### src/rtl/sc_rand_arbiter_pkg.sv
// Shared definitions for the random-number arbiter slice.
// Holds the FSM encoding, the default seed and the generator feedback taps.
package sc_rand_arbiter_pkg;

    typedef enum logic [1:0] {
        ST_IDLE    = 2'd0,
        ST_STEP    = 2'd1,
        ST_DELIVER = 2'd2
    } arbState_t;

    localparam logic [7:0] DEFAULT_SEED = 8'h99;

    // Feedback taps of the left-shifting generator (new LSB = xor of these bits)
    localparam int unsigned TAP_A = 6;
    localparam int unsigned TAP_B = 5;
    localparam int unsigned TAP_C = 3;
    localparam int unsigned TAP_D = 0;

    function automatic int unsigned ptrWidth(input int unsigned n);
        return (n > 1) ? $clog2(n) : 1;
    endfunction

endpackage

### src/rtl/sc_rand_lfsr.sv
// Left-shifting random generator shared by the arbiter requesters.
// Load wins over stepping; an all-zero register self-recovers to SEED.
module sc_rand_lfsr
    import sc_rand_arbiter_pkg::*;
#(
    parameter int unsigned               RAND_DATAWIDTH = 8,
    parameter logic [RAND_DATAWIDTH-1:0] SEED           = RAND_DATAWIDTH'(DEFAULT_SEED)
) (
    input  logic                      SC_RANDLFSR_CLOCK_50,
    input  logic                      SC_RANDLFSR_RESET_InLow,
    input  logic                      SC_RANDLFSR_stepEn_In,
    input  logic                      SC_RANDLFSR_load_In,
    input  logic [RAND_DATAWIDTH-1:0] SC_RANDLFSR_loadValue_InBUS,
    output logic [RAND_DATAWIDTH-1:0] SC_RANDLFSR_data_OutBUS
);

    logic [RAND_DATAWIDTH-1:0] lfsrReg;
    logic [RAND_DATAWIDTH-1:0] lfsrNext;
    logic                      feedback;

    assign feedback = lfsrReg[TAP_A] ^ lfsrReg[TAP_B] ^ lfsrReg[TAP_C] ^ lfsrReg[TAP_D];

    // Next-value selection: load, zero recovery, shift, or hold
    always_comb begin
        lfsrNext = lfsrReg;
        if (SC_RANDLFSR_load_In) begin
            lfsrNext = SC_RANDLFSR_loadValue_InBUS;
        end else if (lfsrReg == '0) begin
            lfsrNext = SEED;
        end else if (SC_RANDLFSR_stepEn_In) begin
            lfsrNext = {lfsrReg[RAND_DATAWIDTH-2:0], feedback};
        end
    end

    always_ff @(posedge SC_RANDLFSR_CLOCK_50 or negedge SC_RANDLFSR_RESET_InLow) begin
        if (!SC_RANDLFSR_RESET_InLow) begin
            lfsrReg <= SEED;
        end else begin
            lfsrReg <= lfsrNext;
        end
    end

    assign SC_RANDLFSR_data_OutBUS = lfsrReg;

endmodule

### src/rtl/sc_rand_arbiter.sv
// Round-robin arbiter handing one shared random generator to NREQ requesters.
// Each grant runs STEPS generator shifts, then pulses valid for the winner.
module sc_rand_arbiter
    import sc_rand_arbiter_pkg::*;
#(
    parameter int unsigned               NREQ           = 4,
    parameter int unsigned               RAND_DATAWIDTH = 8,
    parameter int unsigned               STEPS          = 8,
    parameter logic [RAND_DATAWIDTH-1:0] SEED           = RAND_DATAWIDTH'(DEFAULT_SEED)
) (
    input  logic                      SC_RANDARB_CLOCK_50,
    input  logic                      SC_RANDARB_RESET_InLow,
    input  logic [NREQ-1:0]           SC_RANDARB_req_InBUS,
    input  logic                      SC_RANDARB_seedload_In,
    input  logic [RAND_DATAWIDTH-1:0] SC_RANDARB_seed_InBUS,
    output logic [NREQ-1:0]           SC_RANDARB_gnt_OutBUS,
    output logic [RAND_DATAWIDTH-1:0] SC_RANDARB_data_OutBUS,
    output logic                      SC_RANDARB_valid_Out,
    output logic                      SC_RANDARB_busy_Out
);

    localparam int unsigned PTR_W = ptrWidth(NREQ);
    localparam int unsigned CNT_W = $clog2(STEPS + 1);

    arbState_t             state, stateNext;
    logic [CNT_W-1:0]      stepCnt, stepCntNext;
    logic [PTR_W-1:0]      rrPtr, rrPtrNext;
    logic [PTR_W-1:0]      winIdx, winIdxNext;
    logic [NREQ-1:0]       gntNext;
    logic                  validNext;
    logic                  busyNext;

    logic                  pickFound;
    logic [PTR_W-1:0]      pickIdx;
    int unsigned           cand;

    logic                      lfsrStep;
    logic                      lfsrLoad;
    logic [RAND_DATAWIDTH-1:0] lfsrLoadValue;

    // A zero seed would lock the generator, so it is replaced by SEED
    assign lfsrLoadValue = (SC_RANDARB_seed_InBUS == '0) ? SEED : SC_RANDARB_seed_InBUS;

    // Round-robin search starting at rrPtr, wrapping around
    always_comb begin
        pickFound = 1'b0;
        pickIdx   = '0;
        cand      = 0;
        for (int unsigned i = 0; i < NREQ; i++) begin
            cand = (32'(rrPtr) + i) % NREQ;
            if (!pickFound && SC_RANDARB_req_InBUS[PTR_W'(cand)]) begin
                pickFound = 1'b1;
                pickIdx   = PTR_W'(cand);
            end
        end
    end

    // Next-state and next-output logic
    always_comb begin
        stateNext   = state;
        stepCntNext = stepCnt;
        rrPtrNext   = rrPtr;
        winIdxNext  = winIdx;
        gntNext     = SC_RANDARB_gnt_OutBUS;
        validNext   = 1'b0;
        lfsrStep    = 1'b0;
        lfsrLoad    = 1'b0;

        unique case (state)
            ST_IDLE: begin
                if (SC_RANDARB_seedload_In) begin
                    lfsrLoad = 1'b1;
                end else if (pickFound) begin
                    gntNext     = NREQ'(1) << pickIdx;
                    winIdxNext  = pickIdx;
                    stepCntNext = '0;
                    stateNext   = ST_STEP;
                end
            end
            ST_STEP: begin
                if (stepCnt == CNT_W'(STEPS)) begin
                    validNext = 1'b1;
                    stateNext = ST_DELIVER;
                end else begin
                    lfsrStep    = 1'b1;
                    stepCntNext = stepCnt + CNT_W'(1);
                end
            end
            ST_DELIVER: begin
                gntNext   = '0;
                rrPtrNext = (winIdx == PTR_W'(NREQ - 1)) ? '0 : winIdx + PTR_W'(1);
                stateNext = ST_IDLE;
            end
            default: begin
                gntNext   = '0;
                stateNext = ST_IDLE;
            end
        endcase

        busyNext = (stateNext != ST_IDLE);
    end

    always_ff @(posedge SC_RANDARB_CLOCK_50 or negedge SC_RANDARB_RESET_InLow) begin
        if (!SC_RANDARB_RESET_InLow) begin
            state                 <= ST_IDLE;
            stepCnt               <= '0;
            rrPtr                 <= '0;
            winIdx                <= '0;
            SC_RANDARB_gnt_OutBUS <= '0;
            SC_RANDARB_valid_Out  <= 1'b0;
            SC_RANDARB_busy_Out   <= 1'b0;
        end else begin
            state                 <= stateNext;
            stepCnt               <= stepCntNext;
            rrPtr                 <= rrPtrNext;
            winIdx                <= winIdxNext;
            SC_RANDARB_gnt_OutBUS <= gntNext;
            SC_RANDARB_valid_Out  <= validNext;
            SC_RANDARB_busy_Out   <= busyNext;
        end
    end

    sc_rand_lfsr #(
        .RAND_DATAWIDTH (RAND_DATAWIDTH),
        .SEED           (SEED)
    ) u_lfsr (
        .SC_RANDLFSR_CLOCK_50        (SC_RANDARB_CLOCK_50),
        .SC_RANDLFSR_RESET_InLow     (SC_RANDARB_RESET_InLow),
        .SC_RANDLFSR_stepEn_In       (lfsrStep),
        .SC_RANDLFSR_load_In         (lfsrLoad),
        .SC_RANDLFSR_loadValue_InBUS (lfsrLoadValue),
        .SC_RANDLFSR_data_OutBUS     (SC_RANDARB_data_OutBUS)
    );

endmodule

### config.mk
export PLATFORM = asap7
export DESIGN_NAME = sc_rand_arbiter
export DESIGN_NICKNAME = d
export VERILOG_FILES = /design/src/rtl/sc_rand_arbiter_pkg.sv /design/src/rtl/sc_rand_lfsr.sv /design/src/rtl/sc_rand_arbiter.sv
export SDC_FILE = /design/constraint.sdc
export NUM_CORES = 1
export LEC_CHECK = 0
export BUFFER_PORTS_ARGS = -buffer_cell BUFx4_ASAP7_75t_R
export CAP_MARGIN = 20
export CORE_MARGIN = 0.75
export CORE_UTILIZATION = 50
export CORNER = BC
export DETAILED_ROUTE_END_ITERATION = 10
export PLACE_DENSITY = 0.85
export SLEW_MARGIN = 20
export SYNTH_ARGS = -nofsm -noshare
export SYNTH_HDL_FRONTEND = slang
export SYNTH_SLANG_ARGS = --single-unit
### constraint.sdc
# times in ps, capacitances in fF
create_clock -name SC_RANDARB_CLOCK_50 -period 430 [get_ports SC_RANDARB_CLOCK_50]
set_clock_uncertainty 20 [all_clocks]
set_input_delay 21.5 -clock SC_RANDARB_CLOCK_50 [delete_from_list [all_inputs] [get_ports SC_RANDARB_CLOCK_50]]
set_output_delay 21.5 -clock SC_RANDARB_CLOCK_50 [all_outputs]
set_load 1 [all_outputs]
# Word level (Yosys, flattened, before mapping)
# Cells that the tools add are included.
[totals]
register_bits = 24
in_bits = 15
output_inout_bits = 14
word_cells = 83
[op_classes]
n_addsub = 5
n_lt_le_gt_ge = 4
n_eq_ne = 7
shift = 1
mux = 38
bitwise = 5
reduce_logical = 15
[op_table]
columns = ["op", "count"]
rows = [
  ["$mux 8", 4],
  ["$mux 4", 5],
  ["$logic_not 8->1", 2],
  ["$mux 2", 8],
  ["$pmux 4 s2", 2],
  ["$mux 1", 14],
  ["$lt 2x3->1 const B", 4],
  ["$bmux 1 s2", 4],
  ["$ne 2x2->1 const B", 3],
  ["$reduce_and 3->1", 2],
  ["$add 2x1->2 const B", 2],
  ["$add 2x2->2 const B", 2],
  ["$add 4x1->4 const B", 1],
  ["$eq 2x2->1 const B", 2],
  ["$eq 4x4->1 const B", 1],
  ["$pmux 2 s2", 1],
  ["$reduce_and 4->1", 1],
  ["$reduce_bool 2->1", 2],
  ["$shl 1x2->4 const A", 1],
  ["$logic_and 1x1->1", 3],
  ["$logic_not 1->1", 3],
  ["$reduce_bool 3->1", 1],
  ["$xor 1x1->1", 3],
  ["$eq 2x1->1 const B", 1],
  ["2 further kinds", 3],
]

# Longest topological paths before layout
# Gate-level depths: netlist of the first run.
[logic_depth]
depth_word = 16
depth_mapped = 6
ltp_nobuf = 5

# By module
# From an unflattened synthesis of the first run, not the netlist that was laid out.
[hier_totals]
hier_cells = 159
hier_area_um2 = 22.234
[modules_own_cells]
columns = ["module", "instances", "cells_each", "area_each_um2", "seq_area_each_um2"]
rows = [
  ["sc_rand_arbiter", 1, 98, 13.661, 5.686],
  ["sc_rand_lfsr", 1, 61, 8.573, 3.033],
]

# Worst setup path after synthesis of the first run
# Ideal clock, no wire load.
[synth_timing]
path_kind = "reg2reg"
start = "register stepCnt[0]"
end = "register u_lfsr.lfsrReg[6] (netlist: u_lfsr.SC_RANDLFSR_data_OutBUS[6])"
setup_time_ps = 15.2
t_arrival_ps = 165.7
required_time_ps = 394.8
slack_ps = 229.1
path_stages_with_launch = 6
n_path_buf = 0
period_less_slack_ps = 200.9
cell_sequence = "DFFASRHQNx1 -> INVx4 -> OR4x1 -> AO221x2 -> OA211x2 -> AOI21x1"
[synth_via]
elab_chain_cells = 4
[synth_rtl]
columns = ["element", "line_no", "rtl"]
rows = [
  ["start: declaration", "sc_rand_arbiter.sv:26", "logic [CNT_W-1:0] stepCnt, stepCntNext;"],
  ["start signal: assignment", "sc_rand_arbiter.sv:114", "stepCnt <= stepCntNext;"],
  ["$eq 4x4->1", "sc_rand_arbiter.sv:81", "if (stepCnt == CNT_W'(STEPS)) begin"],
  ["$mux 1", "sc_rand_arbiter.sv:81", ""],
  ["$mux 1", "sc_rand_arbiter.sv:69", "unique case (state)"],
  ["$reduce_bool 3->1 (no line)", "-", ""],
  ["end signal: assignment", "sc_rand_lfsr.sv:39", "lfsrReg <= lfsrNext;"],
  ["end: declaration", "sc_rand_lfsr.sv:17", "logic [RAND_DATAWIDTH-1:0] lfsrReg;"],
]
# Every way passes these cells.
# A chain may end at the register's enable or synchronous reset.

==> results of run 1 <==
==> cells by family (layout without fill, tap and decap cells) <==
| kind of cell | after synthesis | after routing |
|---|---|---|
| simple gates | 39 | 39 |
| other cells | 1 | 23 |
| compound gates | 44 | 44 |
| flops | 23 | 23 |
| buf+inv | 29 | 70 |
| xor+xnor | 4 | 4 |
==> metal layers <==
layer,routed length (µm),vias up,GRT usage [%],share of wire (%)
M7,0,-,0,0
M3,203,86,19.43,54
M6,0,0,0,0
M5,6,0,1.714,1.6
M2,129,823,16.76,34
M4,36,10,2.756,9.6
M1,-,587,-,-
==> final cells by class <==
class	instances	area, µm²
fill	196	13.01
multi-input combinational	87	9.462
sequential	23	8.719
timing repair buffer	40	3.732
tap	46	1.341
inverter	26	1.181
tie	23	1.006
clock buffer	4	0.4520
==> state kept, by name, indices dropped and copies added, names as in the netlist <==
| name | cells |
|---|---|
| u_lfsr.SC_RANDLFSR_data_OutBUS | 8 |
| SC_RANDARB_gnt_OutBUS | 4 |
| stepCnt | 4 |
| rrPtr | 2 |
| winIdx | 2 |
| SC_RANDARB_busy_Out | 1 |
| SC_RANDARB_valid_Out | 1 |
| state | 1 |
==> through the flow <==
stage	hold slack, ps	instances	cell area [µm²]
floorplan	-24.29	162	20.67
global placement	10.57	233	24.57
detailed placement	10.42	233	24.57
CTS	0.4095	248	25.82
global route	4.897	249	25.89
finish	6.028	249	25.89
==> worst max-delay path, cell delays in order, from the launching register on <==
cell         delay [ps]
DFFASRHQNx1          56
AND3x1               53
NOR2x2               31
OA21x2               22
OAI22x1               9
BUFx2                16
==> Yosys cell counts, drive strengths merged <==
cell / number / area, µm²
INV: 26 / 1.181
AND2: 3 / 0.3208
AO22: 4 / 0.5395
XOR2: 1 / 0.1604
AO32: 6 / 0.6998
AND4: 1 / 0.1021
AOI22: 1 / 0.1458
OA21: 5 / 0.5103
AO221: 1 / 0.1604
OAI22: 1 / 0.1458
BUF: 3 / 0.3062
NOR2: 6 / 0.5832
OAI21: 5 / 0.5832
NAND2: 11 / 0.9623
OA211: 5 / 0.5832
OR3: 1 / 0.08748
AO21: 10 / 0.8748
AOI21: 6 / 0.6998
OR4: 6 / 0.6124
TIEHI: 1 / 0.04374
AND3: 5 / 0.4520
AND5: 2 / 0.4082
DFFASRHQN: 23 / 8.719
XNOR2: 3 / 0.4811
OR2: 4 / 0.3499
==> power groups by stage <==
stage / clock, mW / sequential [mW] / combinational, mW
2_1_floorplan: 0 / 0.179 / 0.233
3_3_place_gp: 0 / 0.187 / 0.283
3_5_place_dp: 0 / 0.188 / 0.288
4_1_cts: 0.0504 / 0.186 / 0.295
5_1_grt: 0.0531 / 0.190 / 0.309
6_report: 0.0497 / 0.186 / 0.294
==> worst max path at each step <==
stage	to	slack, ps	depth (start not counted)
after CTS	u_lfsr.SC_RANDLFSR_data_OutBUS[3]	210	5
final	u_lfsr.SC_RANDLFSR_data_OutBUS[3]	210	5
after global placement	u_lfsr.SC_RANDLFSR_data_OutBUS[0]	223	5
after global routing	u_lfsr.SC_RANDLFSR_data_OutBUS[3]	200	5
after floorplan	u_lfsr.SC_RANDLFSR_data_OutBUS[6]	229	5
after detailed placement	u_lfsr.SC_RANDLFSR_data_OutBUS[1]	221	5
==> repair_timing <==
| action | in CTS | in global routing |
|---|---|---|
| endpoints found under the hold margin | 31 | 8 |
| gates resized for setup | 0 | 0 |
| hold buffers | 11 | 1 |
| setup endpoints to repair | 0 | 0 |
==> flow_summary.json, run 1 <==
{
  "drt-initial-drc-count": 24,
  "whs_endpoint": "winIdx[0]",
  "vias": 1506,
  "clk_path_buf_depth": 2,
  "hp-start": "SC_RANDARB_seedload_In",
  "rrSetupSlack_ps": 210,
  "hold_viol_final": 0,
  "place_congestion": 0.5166,
  "rsz0062_at_grt": "no",
  "avgRoutedWirePerCell_um": 1.510,
  "power.switching_uw": 203.6,
  "grt_pass1_vias": 1507,
  "postCtsSetupRepairBufs": 0,
  "rows": 23,
  "final_common_cell": "BUFx4",
  "finalSetupViolations": 0,
  "die_area_um2": 60.50,
  "critPathLaunch": "SC_RANDARB_valid_Out",
  "slew_headroom_pct": 75.20,
  "nets": 219,
  "r2r-start": "SC_RANDARB_valid_Out",
  "grt_usage_pct": 8.424,
  "clkLatencyLatePin_ps": 36,
  "die_h_um": 7.778,
  "die_x_um": 7.778,
  "fin_crit_sh_pct": 51.25,
  "vias_per_cell": 6.048,
  "syn-cell-area_um2": 19.71,
  "final_layout_size_suffix_gt1_share_pct": 34.98,
  "switching_share_pct": 38.42,
  "syn_avg_cell_area_um2": 0.1408,
  "hold_path.class": "in2reg",
  "p_total_uw": 529.9,
  "r2r-end": "u_lfsr.SC_RANDLFSR_data_OutBUS[3]",
  "synth-xor-area-share_pct": 3.254,
  "synth_comb_area_leader": "compound AO/OA/AOI/OAI gates",
  "first_pass_iters": 2,
  "coreArea_um2": 38.90,
  "worstPathArrival_ps": 224,
  "start_util_pct": 50.67,
  "cap_violations": 0,
  "seqPwrFrac_pct": 35.1,
  "ant_nets": 0,
  "postLayoutCoreUtil_pct": 66.57,
  "cp.required_ps": 434,
  "comb_power_share_pct": 55.6,
  "dp.final_hpwl_um": 294.1,
  "pwr-share-clk_pct": 9.4,
  "tightest_slew_ps": 79.35,
  "cts_tree": "done",
  "path_clk_slew_ps": 28,
  "ir_drop_uv": 5389,
  "area_delta_synth_final_pct": 31.36,
  "ys_warn_count": 1,
  "internal_power_uw": 326.3,
  "path_class": "reg2reg",
  "yosysSeqAreaShare_pct": 44.23,
  "globalRouteOverflowTotal": 0,
  "synthDistinctLibCells": 33,
  "fin_crit_ps": 220.4,
  "cp-end-kind": "flop",
  "cts.sinks": 23,
  "port-buffer-count": 28,
  "min_path_cells": 4,
  "tns_ps": 0,
  "syn-instance-count": 140,
  "worst-r2r-cell-count": 5,
  "finalWorstSetupSlack_ps": 209.6,
  "finalMaxSlewViolations": 0,
  "p_per_area_nw_per_um2": 20460,
  "status": "completed",
  "synth_compound_area_share_pct": 25.07,
  "max_freq_ghz": 4.537,
  "io_pins": 29,
  "h-tree-depth": 1,
  "yosys.area_share.simple_pct": 19.67,
  "cts_root_buffer": "BUFx2",
  "p_leak_nw": 12.38,
  "cts_made_buffers": 3,
  "synthAdderAreaFrac_pct": 0,
  "antenna_cells": 0,
  "worstSetupStartpointType": "flop",
  "wirelength_um": 376,
  "path_max_fanout": 11,
  "synth_seq_cells": 23,
  "final_cell_mix": "28 x BUFx4, 25 x INVx1, 23 x DFFASRHQNx1, 23 x TIEHIx1, 15 x BUFx2",
  "grt_max_degree": 24,
  "dp_slack_ps": 221.1,
  "remaining_drc_errors": 0,
  "grt_pass1_wl_um": 647
}
(Power assumes the default switching activity.)
==> run 2, diff against run 1 <==
--- a/config.mk
+++ b/config.mk
@@ -5,13 +5,14 @@
 export SDC_FILE = /design/constraint.sdc
 export NUM_CORES = 1
 export LEC_CHECK = 0
+export ABC_AREA = 1
 export BUFFER_PORTS_ARGS = -buffer_cell BUFx4_ASAP7_75t_R
 export CAP_MARGIN = 20
 export CORE_MARGIN = 0.75
 export CORE_UTILIZATION = 50
 export CORNER = BC
 export DETAILED_ROUTE_END_ITERATION = 10
-export PLACE_DENSITY = 0.85
+export PLACE_DENSITY = 0.84
 export SLEW_MARGIN = 20
 export SYNTH_ARGS = -nofsm -noshare
 export SYNTH_HDL_FRONTEND = slang
==> constraint.sdc (replaced) <==
# times in ps, capacitances in fF
create_clock -name SC_RANDARB_CLOCK_50 -period 210 [get_ports SC_RANDARB_CLOCK_50]
set_clock_uncertainty 20 [all_clocks]
set_input_delay 10.5 -clock SC_RANDARB_CLOCK_50 [delete_from_list [all_inputs] [get_ports SC_RANDARB_CLOCK_50]]
set_output_delay 10.5 -clock SC_RANDARB_CLOCK_50 [all_outputs]
set_load 1 [all_outputs]
==> run 2 against run 1 <==
Effect of this change: the flow now finishes with violations (hold timing, setup timing); setup slack got worse by 220 ps; critical path type unchanged; synthesized cell count rose by 43%; sequential share of layout area fell by 9.0 points; critical endpoint is now SC_RANDARB_gnt_OutBUS[2]; wire length rose by 30%; largest cell class unchanged.
==> flow_summary.json, run 2 <==
{
  "die_area_um2": 74.98,
  "yosysTopAreaCellShare_pct": 34.02,
  "holdWs_ps": -0.1253,
  "tns_ps": -87.10,
  "coreArea_um2": 50.04,
  "cts.sinks": 23,
  "grt_usage_pct": 8.369,
  "tightest_slew_ps": 80.07,
  "yosysMostFrequentCell": "INVx1",
  "p_per_area_nw_per_um2": 40810,
  "r2r-start": "rrPtr[0]",
  "nets": 316,
  "internal_power_uw": 815.3,
  "max_freq_ghz": 4.496,
  "die_x_um": 8.659,
  "cts_tree": "done",
  "wirelength_um": 488,
  "path_buf_inv": 1,
  "avgRoutedWirePerCell_um": 1.386,
  "pwr-share-clk_pct": 5.3,
  "grt_pass1_wl_um": 833,
  "worstPathArrival_ps": 226,
  "comb_power_share_pct": 72.6,
  "seqPwrFrac_pct": 22.1,
  "syn-instance-count": 200,
  "cts_made_buffers": 3,
  "ir_drop_uv": 8977,
  "syn_avg_cell_area_um2": 0.1282,
  "clk_path_buf_depth": 2,
  "io_pins": 29,
  "ys_warn_count": 1,
  "dp.final_hpwl_um": 364,
  "largest_reg_flops": 8,
  "power.switching_uw": 628.9,
  "synthDistinctLibCells": 34,
  "hold_viol_final": 2,
  "crit_slowest_cell": "DFFASRHQNx1",
  "violations": "hold timing, setup timing",
  "final_layout_size_suffix_gt1_share_pct": 40.33,
  "cp-end-kind": "flop",
  "synthArstFlopShare_pct": 100.0,
  "yosys.area.top_type": "DFFASRHQNx1",
  "cap_violations": 0,
  "start_util_pct": 51.22,
  "grt_pass1_vias": 1989,
  "hold_path.class": "in2async",
  "wl_m2_um": 169,
  "finalWorstSetupSlack_ps": -12.44,
  "ys.flop_type": "DFFASRHQNx1",
  "route.m3.wl_um": 272,
  "p_leak_nw": 19.82,
  "rows": 26,
  "port-buffer-count": 28,
  "antenna_cells": 0,
  "clkLatencyLatePin_ps": 36,
  "critPathLaunch": "rrPtr[0]",
  "fin_crit_sh_pct": 105.9,
  "finalMaxSlewViolations": 0,
  "status": "finished, violations left",
  "cts_root_buffer": "BUFx2",
  "area_delta_synth_final_pct": 38.05,
  "synth_seq_cells": 23,
  "path_class": "reg2reg",
  "place_congestion": 0.5461,
  "grt_max_degree": 24,
  "ant_nets": 0,
  "synthTopCellsByArea": "DFFASRHQNx1 34%, NAND2x1 8.9%, NOR2x1 8.2%",
  "synth_common_cells": "33 x INVx1, 26 x NAND2x1, 24 x NOR2x1",
  "final_common_cell": "INVx1",
  "rsz0062_at_grt": "yes",
  "die_h_um": 8.659,
  "post-route-cell-area_um2": 35.39,
  "globalRouteOverflowTotal": 0,
  "yosysSeqAreaShare_pct": 34.02,
  "slew_headroom_pct": 74.98,
  "placed_area_um2": 32.69,
  "path_clk_slew_ps": 29,
  "final_cell_mix": "31 x INVx1, 28 x BUFx4, 26 x BUFx3, 25 x BUFx2",
  "path_max_fanout": 7,
  "remaining_drc_errors": 0,
  "fin_crit_ps": 222.4,
  "cp.required_ps": 213,
  "vias": 2046,
  "first_pass_iters": 2,
  "switching_share_pct": 43.54,
  "dr_wl_m4_um": 36,
  "syn-cell-area_um2": 25.63,
  "cp_cell_sequence": "BUFx6f -> NAND2x2 -> OAI21x1 -> NAND2x2 -> NAND2x2 -> NOR2x2 -> AOI21x1 -> OAI21x1 -> NAND2x1 -> OAI21x1",
  "finalSetupViolations": 10,
  "path_delay_family": "simple AND/OR/NAND/NOR gates",
  "postLayoutCoreUtil_pct": 70.72,
  "worstSetupStartpointType": "flop",
  "h-tree-depth": 1,
  "vias_per_cell": 5.813,
  "max_stage_delay_ps": 50,
  "drt-initial-drc-count": 40
}
run 2: cell types whose count changed after synthesis, sizes merged, moves of 6 or more:
| cell | delta |
|---|---|
| NAND3 | +6 |
| NAND2 | +22 |
| INV | +12 |
| OR4 | -6 |
| NOR2 | +19 |
| AO32 | -6 |
| OAI21 | +10 |
run 2: routing by layer:
| layer | global-route usage, % | up-vias | share of wire (%) |
|---|---|---|---|
| M7 | 0 | - | 0 |
| M6 | 0 | 0 | 0 |
| M5 | 1.546 | 0 | 2.0 |
| M4 | 1.853 | 25 | 7.4 |
| M3 | 19.33 | 118 | 56 |
| M2 | 17.18 | 1101 | 35 |
| M1 | - | 802 | - |
run 2: what timing repair did:
action,4_1_cts,5_1_grt
setup buffers,1,3
gates resized for setup,7,6
hold buffers,21,0
pin swaps,3,15
setup endpoints to repair,11,15
endpoints found under the hold margin,30,0
cloned,1,0
run 2: worst min-delay path: cells and delay by family:
family / cells / cell delay [ps]
buf+inv: 4 / 74
run 2: cell type report:
class,instances,area (µm²)
Sequential cell,23,8.719
Inverter,38,1.837
Tap cell,52,1.516
Multi-Input combinational cell,133,14.77
Timing Repair Buffer,79,7.246
Tie cell,23,1.006
Fill cell,244,14.65
Clock buffer,4,0.2916
run 2: cell families after synthesis:
kind of cell | count (synthesis) | synth area share [%]
buffers and inverters | 43 | 9.556
xor gates and xnor gates | 6 | 3.811
other | 1 | 0.1706
DFF | 23 | 34.02
AOI/OAI and AO/OA | 48 | 20.88
and+or+nand+nor | 79 | 31.57
run 2: power by group through the flow:
stage	clock network [mW]	registers, mW	logic (mW)
2_1_floorplan	0	0.345	0.723
3_3_place_gp	0	0.326	0.975
3_5_place_dp	0	0.327	0.986
4_1_cts	0.0771	0.321	1.02
5_1_grt	0.0812	0.324	1.09
6_report	0.0761	0.319	1.05
run 2: stage by stage:
step	worst slack [ps]	std cells	hold WS (ps)	power, mW
after floorplan	-4.047	222	-35.29	1.068
after global placement	-7.623	322	-0.8653	1.301
after detailed placement	-10.72	322	-1.223	1.313
after CTS	-13.09	349	0.5075	1.415
after global routing	-19.45	352	0.01291	1.499
final	-12.44	352	-0.1253	1.444
run 2: path summary, 6_finish.rpt:
kind	end	slack (ps)	cells after the start
min in group SC_RANDARB_CLOCK_50	SC_RANDARB_busy_Out	3	5
setup / recovery	SC_RANDARB_gnt_OutBUS[2]	-12	10
hold reg to reg	SC_RANDARB_gnt_OutBUS[0]	30	3
setup reg to reg	SC_RANDARB_gnt_OutBUS[2]	-12	10
max in group asynchronous	u_lfsr.SC_RANDLFSR_data_OutBUS[4]	129	4
hold / removal	stepCnt[3]	-0.1	4
